**config.mk**
```make
export PLATFORM = ihp-sg13g2
export DESIGN_NAME = fetch_sequencer_flat
export DESIGN_NICKNAME = d
export VERILOG_FILES = /design/src/rtl/fetch_sequencer_if.sv /design/src/rtl/fetch_sequencer.sv /design/src/flat_wrapper.sv
export SDC_FILE = /design/constraint.sdc
export NUM_CORES = 1
export LEC_CHECK = 0
export ABC_CLOCK_PERIOD_IN_PS = 1400
export CORE_MARGIN = 22
export CORE_UTILIZATION = 55
export CTS_CLUSTER_DIAMETER = 150
export DETAILED_ROUTE_END_ITERATION = 8
export DONT_BUFFER_PORTS = 1
export MAX_ROUTING_LAYER = Metal4
export PLACE_DENSITY = 0.76
export SLEW_MARGIN = 15
export SYNTH_ARGS = -nofsm -noshare
export SYNTH_HDL_FRONTEND = slang
export SYNTH_SLANG_ARGS = --single-unit
```
**constraint.sdc**
```tcl
create_clock -name clk -period 1.4 [get_ports clk]
set_input_delay 0.28 -clock clk [delete_from_list [all_inputs] [get_ports clk]]
set_output_delay 0.28 -clock clk [all_outputs]
set_load 0.03 [all_outputs]
```
**src/rtl/fetch_sequencer_if.sv**
```systemverilog
// Bundle between fetch_sequencer, instruction memory and decode stage.
// FETCH_COUNTER_EN adds the fetch_count signal.
interface fetch_sequencer_if;
  logic [31:0] imem_addr;
  logic [31:0] imem_instr;
  logic        stall;
  logic        branch_taken;
  logic [31:0] branch_target;
  logic        if_valid;
  logic [31:0] if_instr;
  logic [31:0] if_pc;
  logic [31:0] if_pc_plus4;
  logic        halted;
  logic        fault;
`ifdef FETCH_COUNTER_EN
  logic [31:0] fetch_count;
`endif

  modport master (
`ifdef FETCH_COUNTER_EN
    output fetch_count,
`endif
    output imem_addr,
    input  imem_instr,
    input  stall,
    input  branch_taken,
    input  branch_target,
    output if_valid,
    output if_instr,
    output if_pc,
    output if_pc_plus4,
    output halted,
    output fault
  );

  modport slave (
`ifdef FETCH_COUNTER_EN
    input  fetch_count,
`endif
    input  imem_addr,
    output imem_instr,
    output stall,
    output branch_taken,
    output branch_target,
    input  if_valid,
    input  if_instr,
    input  if_pc,
    input  if_pc_plus4,
    input  halted,
    input  fault
  );
endinterface

```
**src/rtl/fetch_sequencer.sv**
```systemverilog
// Instruction-fetch controller: owns the PC, fills the IF/ID register, stops on halt word or bad PC.
// Optional macro FETCH_COUNTER_EN adds a saturating count of accepted instructions.
module fetch_sequencer #(
  parameter logic [31:0] RESET_PC  = 32'h0000_0000,
  parameter int          MEM_SIZE  = 1024,
  parameter logic [31:0] HALT_WORD = 32'hFFFF_FFFF
) (
  input logic              clk,
  input logic              rst_n,
  fetch_sequencer_if.master bus
);

  localparam logic [31:0] LAST_PC = 32'(MEM_SIZE - 4);

  typedef enum logic [1:0] {
    S_FETCH = 2'd0,
    S_HALT  = 2'd1,
    S_FAULT = 2'd2
  } state_t;

  function automatic logic pc_legal(input logic [31:0] addr);
    return (addr[1:0] == 2'b00) && (addr <= LAST_PC);
  endfunction

`ifdef FETCH_COUNTER_EN
  function automatic logic [31:0] sat_inc(input logic [31:0] v);
    return (v == 32'hFFFF_FFFF) ? v : v + 32'd1;
  endfunction
`endif

  state_t      state, state_next;
  logic [31:0] pc_p0, pc_next;
  logic        vld_p1, vld_next;
  logic [31:0] instr_p1, instr_next;
  logic [31:0] pc_p1, pc_p1_next;
  logic [31:0] pc4_p1, pc4_p1_next;
  logic        accept;
  logic [31:0] bad_addr;

  always_comb begin
    state_next  = state;
    pc_next     = pc_p0;
    vld_next    = vld_p1;
    instr_next  = instr_p1;
    pc_p1_next  = pc_p1;
    pc4_p1_next = pc4_p1;
    accept      = 1'b0;
    bad_addr    = pc_p0;

    unique case (state)
      S_FETCH: begin
        if (bus.branch_taken) begin
          // A branch wins over stall; the word currently at pc is wrong-path either way.
          vld_next = 1'b0;
          if (!pc_legal(bus.branch_target)) begin
            state_next = S_FAULT;
            bad_addr   = bus.branch_target;
          end else begin
            pc_next = bus.branch_target;
          end
        end else if (bus.stall) begin
          state_next = S_FETCH;
        end else if (!pc_legal(pc_p0)) begin
          // Checked before the halt compare so a bad PC faults even if memory returns the halt word.
          state_next = S_FAULT;
          vld_next   = 1'b0;
        end else if (bus.imem_instr == HALT_WORD) begin
          state_next = S_HALT;
          vld_next   = 1'b0;
        end else begin
          accept      = 1'b1;
          instr_next  = bus.imem_instr;
          pc_p1_next  = pc_p0;
          pc4_p1_next = pc_p0 + 32'd4;
          vld_next    = 1'b1;
          pc_next     = pc_p0 + 32'd4;
        end
      end
      S_HALT,
      S_FAULT: begin
        vld_next = 1'b0;
      end
      default: begin
        state_next = S_FAULT;
        vld_next   = 1'b0;
      end
    endcase
  end

  // ---- fetch stage (pc) / IF-ID register boundary ----
  always_ff @(posedge clk or negedge rst_n) begin
    if (!rst_n) begin
      state    <= S_FETCH;
      pc_p0    <= RESET_PC;
      vld_p1   <= 1'b0;
      instr_p1 <= 32'd0;
      pc_p1    <= 32'd0;
      pc4_p1   <= 32'd0;
    end else begin
      state    <= state_next;
      pc_p0    <= pc_next;
      vld_p1   <= vld_next;
      instr_p1 <= instr_next;
      pc_p1    <= pc_p1_next;
      pc4_p1   <= pc4_p1_next;
    end
  end

`ifdef FETCH_COUNTER_EN
  logic [31:0] count_q;

  always_ff @(posedge clk or negedge rst_n) begin
    if (!rst_n) begin
      count_q <= 32'd0;
    end else if (accept) begin
      count_q <= sat_inc(count_q);
    end
  end

  assign bus.fetch_count = count_q;
`endif

  assign bus.imem_addr   = pc_p0;
  assign bus.if_valid    = vld_p1;
  assign bus.if_instr    = instr_p1;
  assign bus.if_pc       = pc_p1;
  assign bus.if_pc_plus4 = pc4_p1;
  assign bus.halted      = (state == S_HALT);
  assign bus.fault       = (state == S_FAULT);

`ifndef SYNTHESIS
  always @(posedge clk) begin
    if (rst_n && (state == S_FETCH) && (state_next == S_FAULT)) begin
      $warning("fetch_sequencer: illegal fetch address 0x%08h", bad_addr);
    end
  end
`endif

endmodule

```
**src/flat_wrapper.sv**
```systemverilog
// flat-port wrapper written by rule: the top's interface ports become plain ports
module fetch_sequencer_flat 
#(
  parameter logic [31:0] RESET_PC  = 32'h0000_0000,
  parameter int          MEM_SIZE  = 1024,
  parameter logic [31:0] HALT_WORD = 32'hFFFF_FFFF
)
  (clk, rst_n, bus_imem_addr, bus_imem_instr, bus_stall, bus_branch_taken, bus_branch_target, bus_if_valid, bus_if_instr, bus_if_pc, bus_if_pc_plus4, bus_halted, bus_fault);
  fetch_sequencer_if bus_i ();
  input logic clk;
  input logic rst_n;
  output wire logic [$bits(bus_i.imem_addr)-1:0] bus_imem_addr;
  input wire logic [$bits(bus_i.imem_instr)-1:0] bus_imem_instr;
  input wire logic [$bits(bus_i.stall)-1:0] bus_stall;
  input wire logic [$bits(bus_i.branch_taken)-1:0] bus_branch_taken;
  input wire logic [$bits(bus_i.branch_target)-1:0] bus_branch_target;
  output wire logic [$bits(bus_i.if_valid)-1:0] bus_if_valid;
  output wire logic [$bits(bus_i.if_instr)-1:0] bus_if_instr;
  output wire logic [$bits(bus_i.if_pc)-1:0] bus_if_pc;
  output wire logic [$bits(bus_i.if_pc_plus4)-1:0] bus_if_pc_plus4;
  output wire logic [$bits(bus_i.halted)-1:0] bus_halted;
  output wire logic [$bits(bus_i.fault)-1:0] bus_fault;
  assign bus_imem_addr = bus_i.imem_addr;
  assign bus_i.imem_instr = bus_imem_instr;
  assign bus_i.stall = bus_stall;
  assign bus_i.branch_taken = bus_branch_taken;
  assign bus_i.branch_target = bus_branch_target;
  assign bus_if_valid = bus_i.if_valid;
  assign bus_if_instr = bus_i.if_instr;
  assign bus_if_pc = bus_i.if_pc;
  assign bus_if_pc_plus4 = bus_i.if_pc_plus4;
  assign bus_halted = bus_i.halted;
  assign bus_fault = bus_i.fault;
  fetch_sequencer #(.RESET_PC(RESET_PC), .MEM_SIZE(MEM_SIZE), .HALT_WORD(HALT_WORD)) u_core (.clk(clk), .rst_n(rst_n), .bus(bus_i));
endmodule
```
* After elaboration in Yosys (flattened, before gate mapping)
Cells that the tools add are included. W data, S select, Z words.
Storage, ports and cells: bits in registers 131, input port bits 68, output and inout bits 131, logic and storage cells 48
Operators by class: add/subtract/negate cells 1, $lt $le $gt $ge 2, eq/ne operators 9, multiplexer cells 16, bitwise gates (word level) 4, reduce and logical (&&, ||, !) cells 10
Operator list (count):
- $mux W32 | 5
- $le A32 B10 Y1 const B | 2
- $add A32 B3 Y32 const B | 1
- $eq A32 B32 Y1 const B | 1
- $mux W2 | 5
- $reduce_and A5 Y1 | 2
- $logic_not A2 Y1 | 3
- $ne A3 B3 Y1 const B | 2
- $mux W1 | 5
- $ne A5 B5 Y1 const B | 1
- $ne A2 B1 Y1 const B | 2
- $not A1 Y1 | 4
- $pmux W2 S2 | 1
- $reduce_and A3 Y1 | 1
- $eq A2 B1 Y1 const B | 1
- $eq A2 B2 Y1 const B | 1
- $logic_and A1 B1 Y1 | 2
- $ne A2 B2 Y1 const B | 1
- $reduce_bool A2 Y1 | 1
- $reduce_or A2 Y1 | 1

* Depth between registers and ports, before layout
Gate-level depths: netlist (run 1).
depth after elaboration 6, depth in mapped cells 9, gate-level depth less buffers 6

* Worst setup path before layout (run 1)
No wires, ideal clock.
path kind register to register, from register u_core.pc_p0[2] (netlist: u_core.bus.imem_addr[2]), to register u_core.pc4_p1[9] (netlist: u_core.bus.if_pc_plus4[9]), library setup time 0.122 ns, arrival 1.131 ns, required time 1.278 ns, setup slack 0.147 ns, stages on the path, launching flop included 7, path buffers 1, clock period less this slack 1.253 ns, cells stage by stage dfrbpq_1 buf_8 nand3_1 nor4_2 nand2_1 xnor2_1 mux2_1
Between the ends: cells in the longest elaborated chain, start to end 3, elaborated cells on any way between the ends 4, classes of those cells add/sub (1); order compare (1); reduce/logical (2)
RTL lines:
- from (decl) | RTL line fetch_sequencer.sv:32 | logic [31:0] pc_p0, pc_next;
- from (signal assigned) | RTL line fetch_sequencer.sv:101 | pc_p0 <= pc_next;
- $le A32 B10 Y1 | RTL line fetch_sequencer.sv:22 | return (addr[1:0] == 2'b00) && (addr <= LAST_PC);
- $logic_and A1 B1 Y1 | RTL line fetch_sequencer.sv:22
- $reduce_and A5 Y1 (no source line)
- to (signal assigned) | RTL line fetch_sequencer.sv:105 | pc4_p1 <= pc4_p1_next;
- to (decl) | RTL line fetch_sequencer.sv:36 | logic [31:0] pc4_p1, pc4_p1_next;
Several ways; a longest one is shown, not always the timed one. A chain may end at the register's enable or synchronous reset.

* Final worst setup path (run 1)
from register u_core.pc_p0[24] (netlist: u_core.bus.imem_addr[24]), to register u_core.instr_p1[30] (netlist: u_core.bus.if_instr[30])
Between the ends: cells in the longest elaborated chain, start to end 3
RTL lines:
- $le A32 B10 Y1 | RTL line fetch_sequencer.sv:22
- $logic_and A1 B1 Y1 | RTL line fetch_sequencer.sv:22
- $reduce_and A5 Y1 (no source line)
- to (signal assigned) | RTL line fetch_sequencer.sv:103 | instr_p1 <= instr_next;
- to (decl) | RTL line fetch_sequencer.sv:34 | logic [31:0] instr_p1, instr_next;
Every way passes these cells.

==> flow_metrics.tcl, run 1 <==
set metrics [dict create \
    status "finished, violations left" \
    violations "hold timing, fanout limit" \
    top_layer "Metal4" \
    fmax_mhz 755 \
    yosysWarnings 1 \
    whs_ps -18.3 \
    power_density_nw_per_um2 689 \
    path_depth 9 \
    crit_family "simple AND/OR/NAND/NOR gates" \
    synth_xor_area_share_pct 1.10 \
    die_y_um 174 \
    tap_cells 0 \
    synthDominantCellAreaShare_pct 68.1 \
    fin_area_um2 11300 \
    p_leak_nw 433 \
    hpwl_um 14100 \
    grt_max_degree 129 \
    diodes 0 \
    synth_cell_types 31 \
    start_util_pct 55.7 \
    metal3_length_um 9650 \
    area_growth_pct 22.0 \
    slew_violations 0 \
    worst_r2r_path_depth 9 \
    synth.avg_cell_area_um2 24.0 \
    endpoint_kind "flop" \
    hp-class "primary input to asynchronous set/reset pin" \
    tritoncts "done" \
    yosysSeqAreaShare_pct 68.1 \
    drt_wl_total_um 20100 \
    synthCells 387 \
    synthMuxAreaShare_pct 7.24 \
    antenna_left 0 \
    ctsHtreeMaxLevel 5 \
    drt_first_pass_iters 4 \
    swShare_pct 13.9 \
    p_int_mw 6.71 \
    layout.nets 597 \
    seqPwrFrac_pct 63.5 \
    dpl-instance-area_um2 9700 \
    coreArea_um2 16700 \
    fanout_violations 1 \
    min_period_ps 1320 \
    synth_comb_area_leader "simple AND/OR/NAND/NOR gates" \
    grt_usage_pct 12.5 \
    wl_metal2_um 10300 \
    fin_skew_ps 19.1 \
    setup_viol 0 \
    gp_congestion 0.795 \
    drcViolationCount 0 \
    critPathMaxStageDelay_ps 190 \
    crit_chain "nor4_2 -> nand4_1 -> buf_2 -> nor2_2 -> nand2_2 -> buf_2 -> buf_8 -> buf_16 -> mux2_1" \
    io_pins 199 \
    synth_commonest_cells "dfrbpq_1, and2_1, mux2_1, o21ai_1, nand2_1" \
    yosysMostFrequentCell "dfrbpq_1" \
    ir_worst_vdd_mv 6.48 \
    via_count 3401 \
    cp_common_cell "buf_2" \
    drv_cap 0 \
    r2r_setup_slack_ps 80 \
    r2r_start "u_core.bus.imem_addr[24]" \
    critPathBufInv 4 \
    setup_ws_ps 75.5 \
    ys_ff_latch 129 \
    startpoint_type "flop" \
    cts_buffers 49 \
    grt_pass1_vias 3724 \
    synth.largest_area_cell "dfrbpq_1" \
    r2r-end "u_core.bus.if_instr[30]" \
    synth.area.top_cells "dfrbpq_1, mux2_1, and2_1" \
    dieArea_um2 30200 \
    cp.required_ps 1700 \
    combPwrFrac_pct 1.1 \
    slowest_stage "dfrbpq_2" \
    arrival_ps 1620 \
    clock-sinks 129 \
    yosys.area_share.simple_pct 14.7 \
    rsz0062_at_grt "yes" \
    layout-drive-gt1-share_pct 19.1 \
    tns_ps 0 \
    drt-wirelength-per-cell_um 38.1 \
    max_slew_margin_pct 86.4 \
    post-place-ws_ps -120 \
    criticalPathCategory "flop to flop" \
    synth_area_um2 9280 \
    p_clk_share_pct 35.4 \
    root_buffer "buf_4" \
    cts_buffer_depth 3 \
    grt_pass1_wl_um 29800 \
    viasPerCell 6.44 \
    power_mw 7.79 \
    synth_compound_area_share_pct 4.63 \
    routed-wl-metal4_um 184 \
    io_buffers 0 \
    grt-ovfl-total 0 \
    worst_pin_slew_ps 340 \
    antenna_found_initial 0 \
    clk_latency_ps 430 \
    drtIter0Drc 183 \
    p_sw_mw 1.08 \
    min_period_over_period_pct 94.6 \
    path_clk_slew_ps 40 \
    rows 34 \
    die_w_um 174 \
    syn-num-nets 455 \
    ys.flop_type "dfrbpq_1" \
    hold_viol 16 \
    worst-path-max-fanout 8 \
]
==> timing repair <==
action                                 CTS  global route
setup buffers                            5             6
setup endpoints to repair                3            91
pin swaps                                3             9
resized for setup                        0            24
hold buffers                            33             2
gates cloned                             0             0
endpoints found under the hold margin   34             5
==> registers in the layout, indices dropped and copies added, names as in the netlist <==
register / flops
u_core.bus.imem_addr: 32
u_core.bus.if_pc_plus4: 32
u_core.bus.if_valid: 1
u_core.state: 2
u_core.bus.if_pc: 30
u_core.bus.if_instr: 32
==> power groups by stage <==
stage                     clock network (mW)  registers [mW]  logic (mW)
after floorplan                            0            5.01      0.0211
after global placement                     0            5.01      0.0191
after detailed placement                   0            5.00      0.0197
after CTS                               2.75            4.95      0.0788
after global routing                    2.96            4.95      0.0918
final                                   2.76            4.95      0.0862
==> cell families after synthesis <==
logic type	Yosys count
AND/OR/NAND/NOR	142
multiplexers	37
flip-flops	129
AO/OA/AOI/OAI	44
XOR/XNOR	7
buffers and inverters	28
==> cells in the final DEF, fill, tap and decap left out, types with 2 or more instances in the layout <==
cell type      instances
nand4_1               10
nand2_1               24
nor2_2                 3
nand2b_1               4
a21oi_1                5
a21o_1                 3
o21ai_1               28
dfrbpq_1             127
dfrbpq_2               2
nor4_2                 8
buf_4                 39
nand3_1                5
inv_1                  8
buf_1                 43
dlygate4sd3_1         35
and2_1                68
mux2_1                37
a22oi_1                5
nor4_1                 7
xnor2_1                7
buf_8                 32
a21oi_2                2
nor3_1                 2
nor2_1                 4
buf_2                 11
==> worst register-to-register path, delay by kind of cell, from the launching register on <==
kind | cells | stage delay, ps
muxes | 1 | 130
DFF | 1 | 190
buffers and inverters | 4 | 390
and+or+nand+nor | 4 | 490
==> area by class of cell <==
class / count / area, um2
Clock inverter: 1 / 5.44
Inverter: 7 / 38.1
Clock buffer: 49 / 856
Timing Repair Buffer: 112 / 1490
Sequential cell: 129 / 6320
Fill cell: 686 / 5340
Multi-Input combinational cell: 230 / 2600
==> worst max path at each step <==
stage	from	endpoint	slack (ps)
after detailed placement	bus_imem_instr[1]	u_core.bus.if_instr[25]	-120
after CTS	u_core.bus.imem_addr[17]	u_core.bus.imem_addr[2]	5
after floorplan	u_core.bus.imem_addr[2]	u_core.bus.if_pc_plus4[9]	150
final	u_core.bus.imem_addr[24]	u_core.bus.if_instr[30]	80
after global routing	u_core.bus.imem_addr[24]	u_core.bus.if_instr[30]	-30
after global placement	bus_imem_instr[27]	u_core.bus.if_instr[25]	-20
==> metrics by stage <==
step	hold WS, ps	cells	util [%]
3_5_place_dp	344	436	58.2
5_1_grt	7.42	528	68.0
6_report	-18.3	528	68.0
2_1_floorplan	294	387	-
4_1_cts	0.316	524	66.9
3_3_place_gp	329	436	58.2
==> layer usage <==
metal   GRT usage, %  up-vias
Metal1             -     1721
Metal2          21.1     1637
Metal3          15.4       43
Metal4         0.149        0
Metal5             -        -
Power figures use the tool's default switching activity.
==> run 2: changes to the inputs <==
CORE_MARGIN = 20   (was 22)
==> run 2 against run 1 <==
Effect of this change:
- the run still ends with hold timing, fanout limit unresolved
- design area rose by 1.7%
- non-clock buffer count unchanged
- clock power barely moved
- count of clock-buffer cells in the layout is the same
- sequential power hardly changed
- via count hardly changed
- critical path type is now flop to output port
- largest cell class unchanged
- highest routed layer unchanged
==> flow_metrics.tcl, run 2 (synthesis gave the netlist of run 1 again) <==
set metrics [dict create \
    metal3_length_um 9880 \
    io_buffers 0 \
    fin_area_um2 11500 \
    worst_pin_slew_ps 546 \
    grt_pass1_vias 3691 \
    rows 33 \
    rsz0062_at_grt "yes" \
    fmax_mhz 746 \
    root_buffer "buf_4" \
    whs_ps -15.4 \
    p_int_mw 6.71 \
    seqPwrFrac_pct 63.4 \
    routed-wl-metal4_um 381 \
    max_slew_margin_pct 78.2 \
    gp_congestion 0.838 \
    swShare_pct 14.0 \
    tap_cells 0 \
    grt-ovfl-total 0 \
    criticalPathCategory "flop to output port" \
    hp-class "primary input to asynchronous set/reset pin" \
    dp.cells 430 \
    grt_pass1_wl_um 29600 \
    grt_usage_pct 13.1 \
    drt_first_pass_iters 4 \
    area_growth_pct 24.1 \
    cts_buffer_depth 3 \
    tritoncts "done" \
    r2r_setup_slack_ps 70 \
    dpl-instance-area_um2 9660 \
    endpoint_kind "output port" \
    min_period_ps 1340 \
    p_leak_nw 398 \
    layout_commonest_cell "dfrbpq_1" \
    antenna_found_initial 0 \
    final_cell_mix "dfrbpq_1, and2_1, buf_1" \
    layout-drive-gt1-share_pct 17.0 \
    path_clk_slew_ps 30 \
    layout.nets 597 \
    viasPerCell 6.45 \
    drtIter0Drc 158 \
    drv_cap 0 \
    diodes 0 \
    setup_viol 0 \
    clock-sinks 129 \
    drcViolationCount 0 \
    slew_violations 0 \
    ir_worst_vdd_mv 4.86 \
    die_w_um 170 \
    arrival_ps 1060 \
    hold_viol 4 \
    dieArea_um2 28900 \
    die_y_um 170 \
    p_sw_mw 1.09 \
    status "finished, violations left" \
    io_pins 199 \
    top_layer "Metal4" \
    ctsHtreeMaxLevel 5 \
    via_count 3403 \
    combPwrFrac_pct 1.3 \
    fin_skew_ps 11.4 \
    clk_latency_ps 430 \
    cp.required_ps 1120 \
    power_density_nw_per_um2 678 \
    antenna_left 0 \
    stdcell_count 528 \
    start_util_pct 57.4 \
    min_period_over_period_pct 95.7 \
    worst-path-max-fanout 5 \
    cts_buffers 49 \
    hpwl_um 13800 \
    startpoint_type "flop" \
    fanout_violations 2 \
    drt-wirelength-per-cell_um 38.9 \
    grt_max_degree 124 \
    p_clk_share_pct 35.2 \
    coreArea_um2 16200 \
    drt_wl_total_um 20500 \
    wl_metal2_um 10300 \
    violations "hold timing, fanout limit" \
]
run 2: changes by cell type in the layout (fill, tap and decap cells not counted), sizes merged:
cell	change
buf	-4
dlygate4sd3	+4
run 2: layout make-up:
class / count / area (um2)
Multi-Input combinational cell: 230 / 2600
Timing Repair Buffer: 112 / 1700
Sequential cell: 129 / 6320
Clock buffer: 49 / 856
Clock inverter: 1 / 5.44
Inverter: 7 / 38.1
Fill cell: 614 / 4650
run 2: layer usage:
layer	global-route usage, %	vias up
Metal5	-	-
Metal4	0.415	0
Metal2	22.4	1631
Metal1	-	1722
Metal3	15.7	50
run 2: what timing repair did:
item                                   in CTS  in global routing
setup endpoints to repair                   3                 13
setup buffers                               1                  8
hold buffers                               35                  4
gates resized for setup                     2                 24
pin swaps                                   1                 10
endpoints found under the hold margin      40                  2
run 2: final timing paths:
check                                           startpoint                          to  cells past startpoint
worst max-delay path                       u_core.state[1]                   bus_fault                      3
worst min-delay path                                 rst_n    u_core.bus.imem_addr[31]                      0
worst max register to register    u_core.bus.imem_addr[20]        u_core.bus.if_pc[24]                      9
worst min register to register  u_core.bus.if_pc_plus4[20]  u_core.bus.if_pc_plus4[20]                      1
max in group asynchronous                            rst_n    u_core.bus.imem_addr[26]                      1
min in group clk                      bus_branch_target[2]     u_core.bus.imem_addr[2]                      2
run 2: worst max-delay path, stage by stage (launching register included):
cell and delay, ps:
dfrbpq_1 190, buf_1 140, inv_1 70, nor2_1 240
run 2: per-stage QoR:
step	TNS, ps	worst slack, ps	utilization [%]	power, mW
2_1_floorplan	0	147	-	5.03
3_3_place_gp	-85.1	-35.2	59.7	5.02
3_5_place_dp	-688	-76.5	59.7	5.02
4_1_cts	0	28.3	68.8	7.78
5_1_grt	-1340	-39.8	71.2	8.02
6_report	0	59.9	71.2	7.81
run 2: power groups by stage:
stage,clock (mW),combinational (mW),sequential [mW]
finish,2.75,0.103,4.95
global placement,0,0.0186,5.00
detailed placement,0,0.0193,5.01
global route,2.96,0.108,4.95
floorplan,0,0.0211,5.01
CTS,2.75,0.0828,4.95
==> run 3: changes to the inputs <==
PLACE_DENSITY = 0.75   (was 0.76)
==> run 3 against run 2 <==
Effect of this change:
- the flow still finishes with violations (hold timing, fanout limit)
- global-route usage increased by 0.17 points
- via count increased by 0.88%
- first-iteration DRC count fell by 8.9%
- largest cell class unchanged
==> flow_metrics.tcl, run 3 (synthesis gave the netlist of run 1 again) <==
set metrics [dict create \
    drcViolationCount 0 \
    violations "hold timing, fanout limit" \
    crit_chain "buf_1 -> inv_1 -> nor2_1" \
    ir_worst_vdd_mv 20.5 \
    cts_buffer_depth 3 \
    max_slew_margin_pct 86.9 \
    drt-wirelength-per-cell_um 39.3 \
    die_w_um 170 \
    layout_commonest_cell "dfrbpq_1" \
    io_buffers 0 \
    whs_ps -25.2 \
    dieArea_um2 28900 \
    grt_pass1_wl_um 29900 \
    path_clk_slew_ps 40 \
    slew_violations 0 \
    ctsHtreeMaxLevel 5 \
    root_buffer "buf_4" \
    min_period_over_period_pct 94.6 \
    start_util_pct 57.4 \
    io_pins 199 \
    tns_ps 0 \
    via_count 3433 \
    power_density_nw_per_um2 704 \
    diodes 0 \
    worst_pin_slew_ps 328 \
    hp-class "primary input to asynchronous set/reset pin" \
    tap_cells 0 \
    rsz0062_at_grt "no" \
    hold_viol 24 \
    cp.required_ps 1120 \
    clk_latency_ps 420 \
    dp.cells 435 \
    tritoncts "done" \
    fin_skew_ps 13.3 \
    grt_pass1_vias 3748 \
    status "finished, violations left" \
    antenna_found_initial 0 \
    criticalPathCategory "flop to output port" \
    layout.nets 590 \
    fmax_mhz 755 \
    grt_usage_pct 13.3 \
    gp_congestion 0.785 \
    min_period_ps 1320 \
    cts_buffers 49 \
    p_leak_nw 407 \
    drt_wl_total_um 20500 \
    rows 33 \
    viasPerCell 6.59 \
    dpl-instance-area_um2 9580 \
    endpoint_kind "output port" \
    grt-ovfl-total 0 \
    clock-sinks 129 \
    drv_cap 0 \
    worst-path-max-fanout 5 \
    fin_area_um2 11100 \
    hpwl_um 13600 \
    grt_max_degree 129 \
    setup_viol 0 \
    fanout_violations 2 \
    final_cell_mix "dfrbpq_1, and2_1, buf_1" \
    die_y_um 170 \
    area_growth_pct 19.2 \
    startpoint_type "flop" \
    slowest_stage "nor2_1" \
    coreArea_um2 16200 \
    antenna_left 0 \
    arrival_ps 1040 \
    drt_first_pass_iters 4 \
    stdcell_count 521 \
    layout-drive-gt1-share_pct 15.5 \
    critPathMaxStageDelay_ps 250 \
    drtIter0Drc 144 \
]
-- run 3: worst paths after layout --
check,start,to,slack [ps],cells after the start
setup reg to reg,u_core.bus.imem_addr[10],u_core.bus.if_instr[22],110,7
hold / removal,rst_n,u_core.bus.if_pc[19],-30,0
setup / recovery,u_core.state[1],bus_fault,80,3
max in group asynchronous,rst_n,u_core.bus.imem_addr[31],800,1
min in group clk,bus_branch_taken,u_core.bus.imem_addr[10],20,2
hold reg to reg,u_core.bus.imem_addr[6],u_core.bus.imem_addr[6],370,2
-- run 3: layout make-up --
| type | count | area [um2] |
|---|---|---|
| flip-flops and latches | 129 | 6320 |
| clock buffers | 49 | 856 |
| repair buffers | 105 | 1230 |
| fillers | 671 | 5110 |
| clock inverters | 1 | 5.44 |
| inverters | 7 | 38.1 |
| multi-input cells | 230 | 2600 |
-- run 3: metrics by stage --
step	setup WS (ps)	power, mW	util (%)
floorplan	147	5.03	-
global placement	-30.2	5.02	59.2
detailed placement	-41.8	5.02	59.2
CTS	35.8	7.78	68.0
global route	15.6	7.98	68.4
finish	75.6	7.79	68.4
-- run 3: where the power goes --
group	switching, mW	internal, mW
Clock	1.05	1.69
Combinational	0.0287	0.0619
Sequential	0.00000000481	4.95
Total	1.08	6.71
-- run 3: critical path, delay by kind of cell (launching register included) --
kind | cells | cell delay (ps)
and+or+nand+nor | 1 | 250
DFF | 1 | 200
buffers and inverters | 2 | 180
-- run 3: per-layer routing --
layer	part of all wire (%)	GRT usage, %	wire, um	up-vias
Metal1	-	-	-	1704
Metal2	48	21.9	9770	1655
Metal3	49	16.1	10100	74
Metal4	2.8	0.957	569	0
Metal5	0	-	0	-
-- run 3: timing repair --
item | CTS | global route
setup buffers | 0 | 1
endpoints found under the hold margin | 35 | 10
resized for setup | 0 | 6
hold buffers | 34 | 1
setup endpoints to repair | 0 | 14
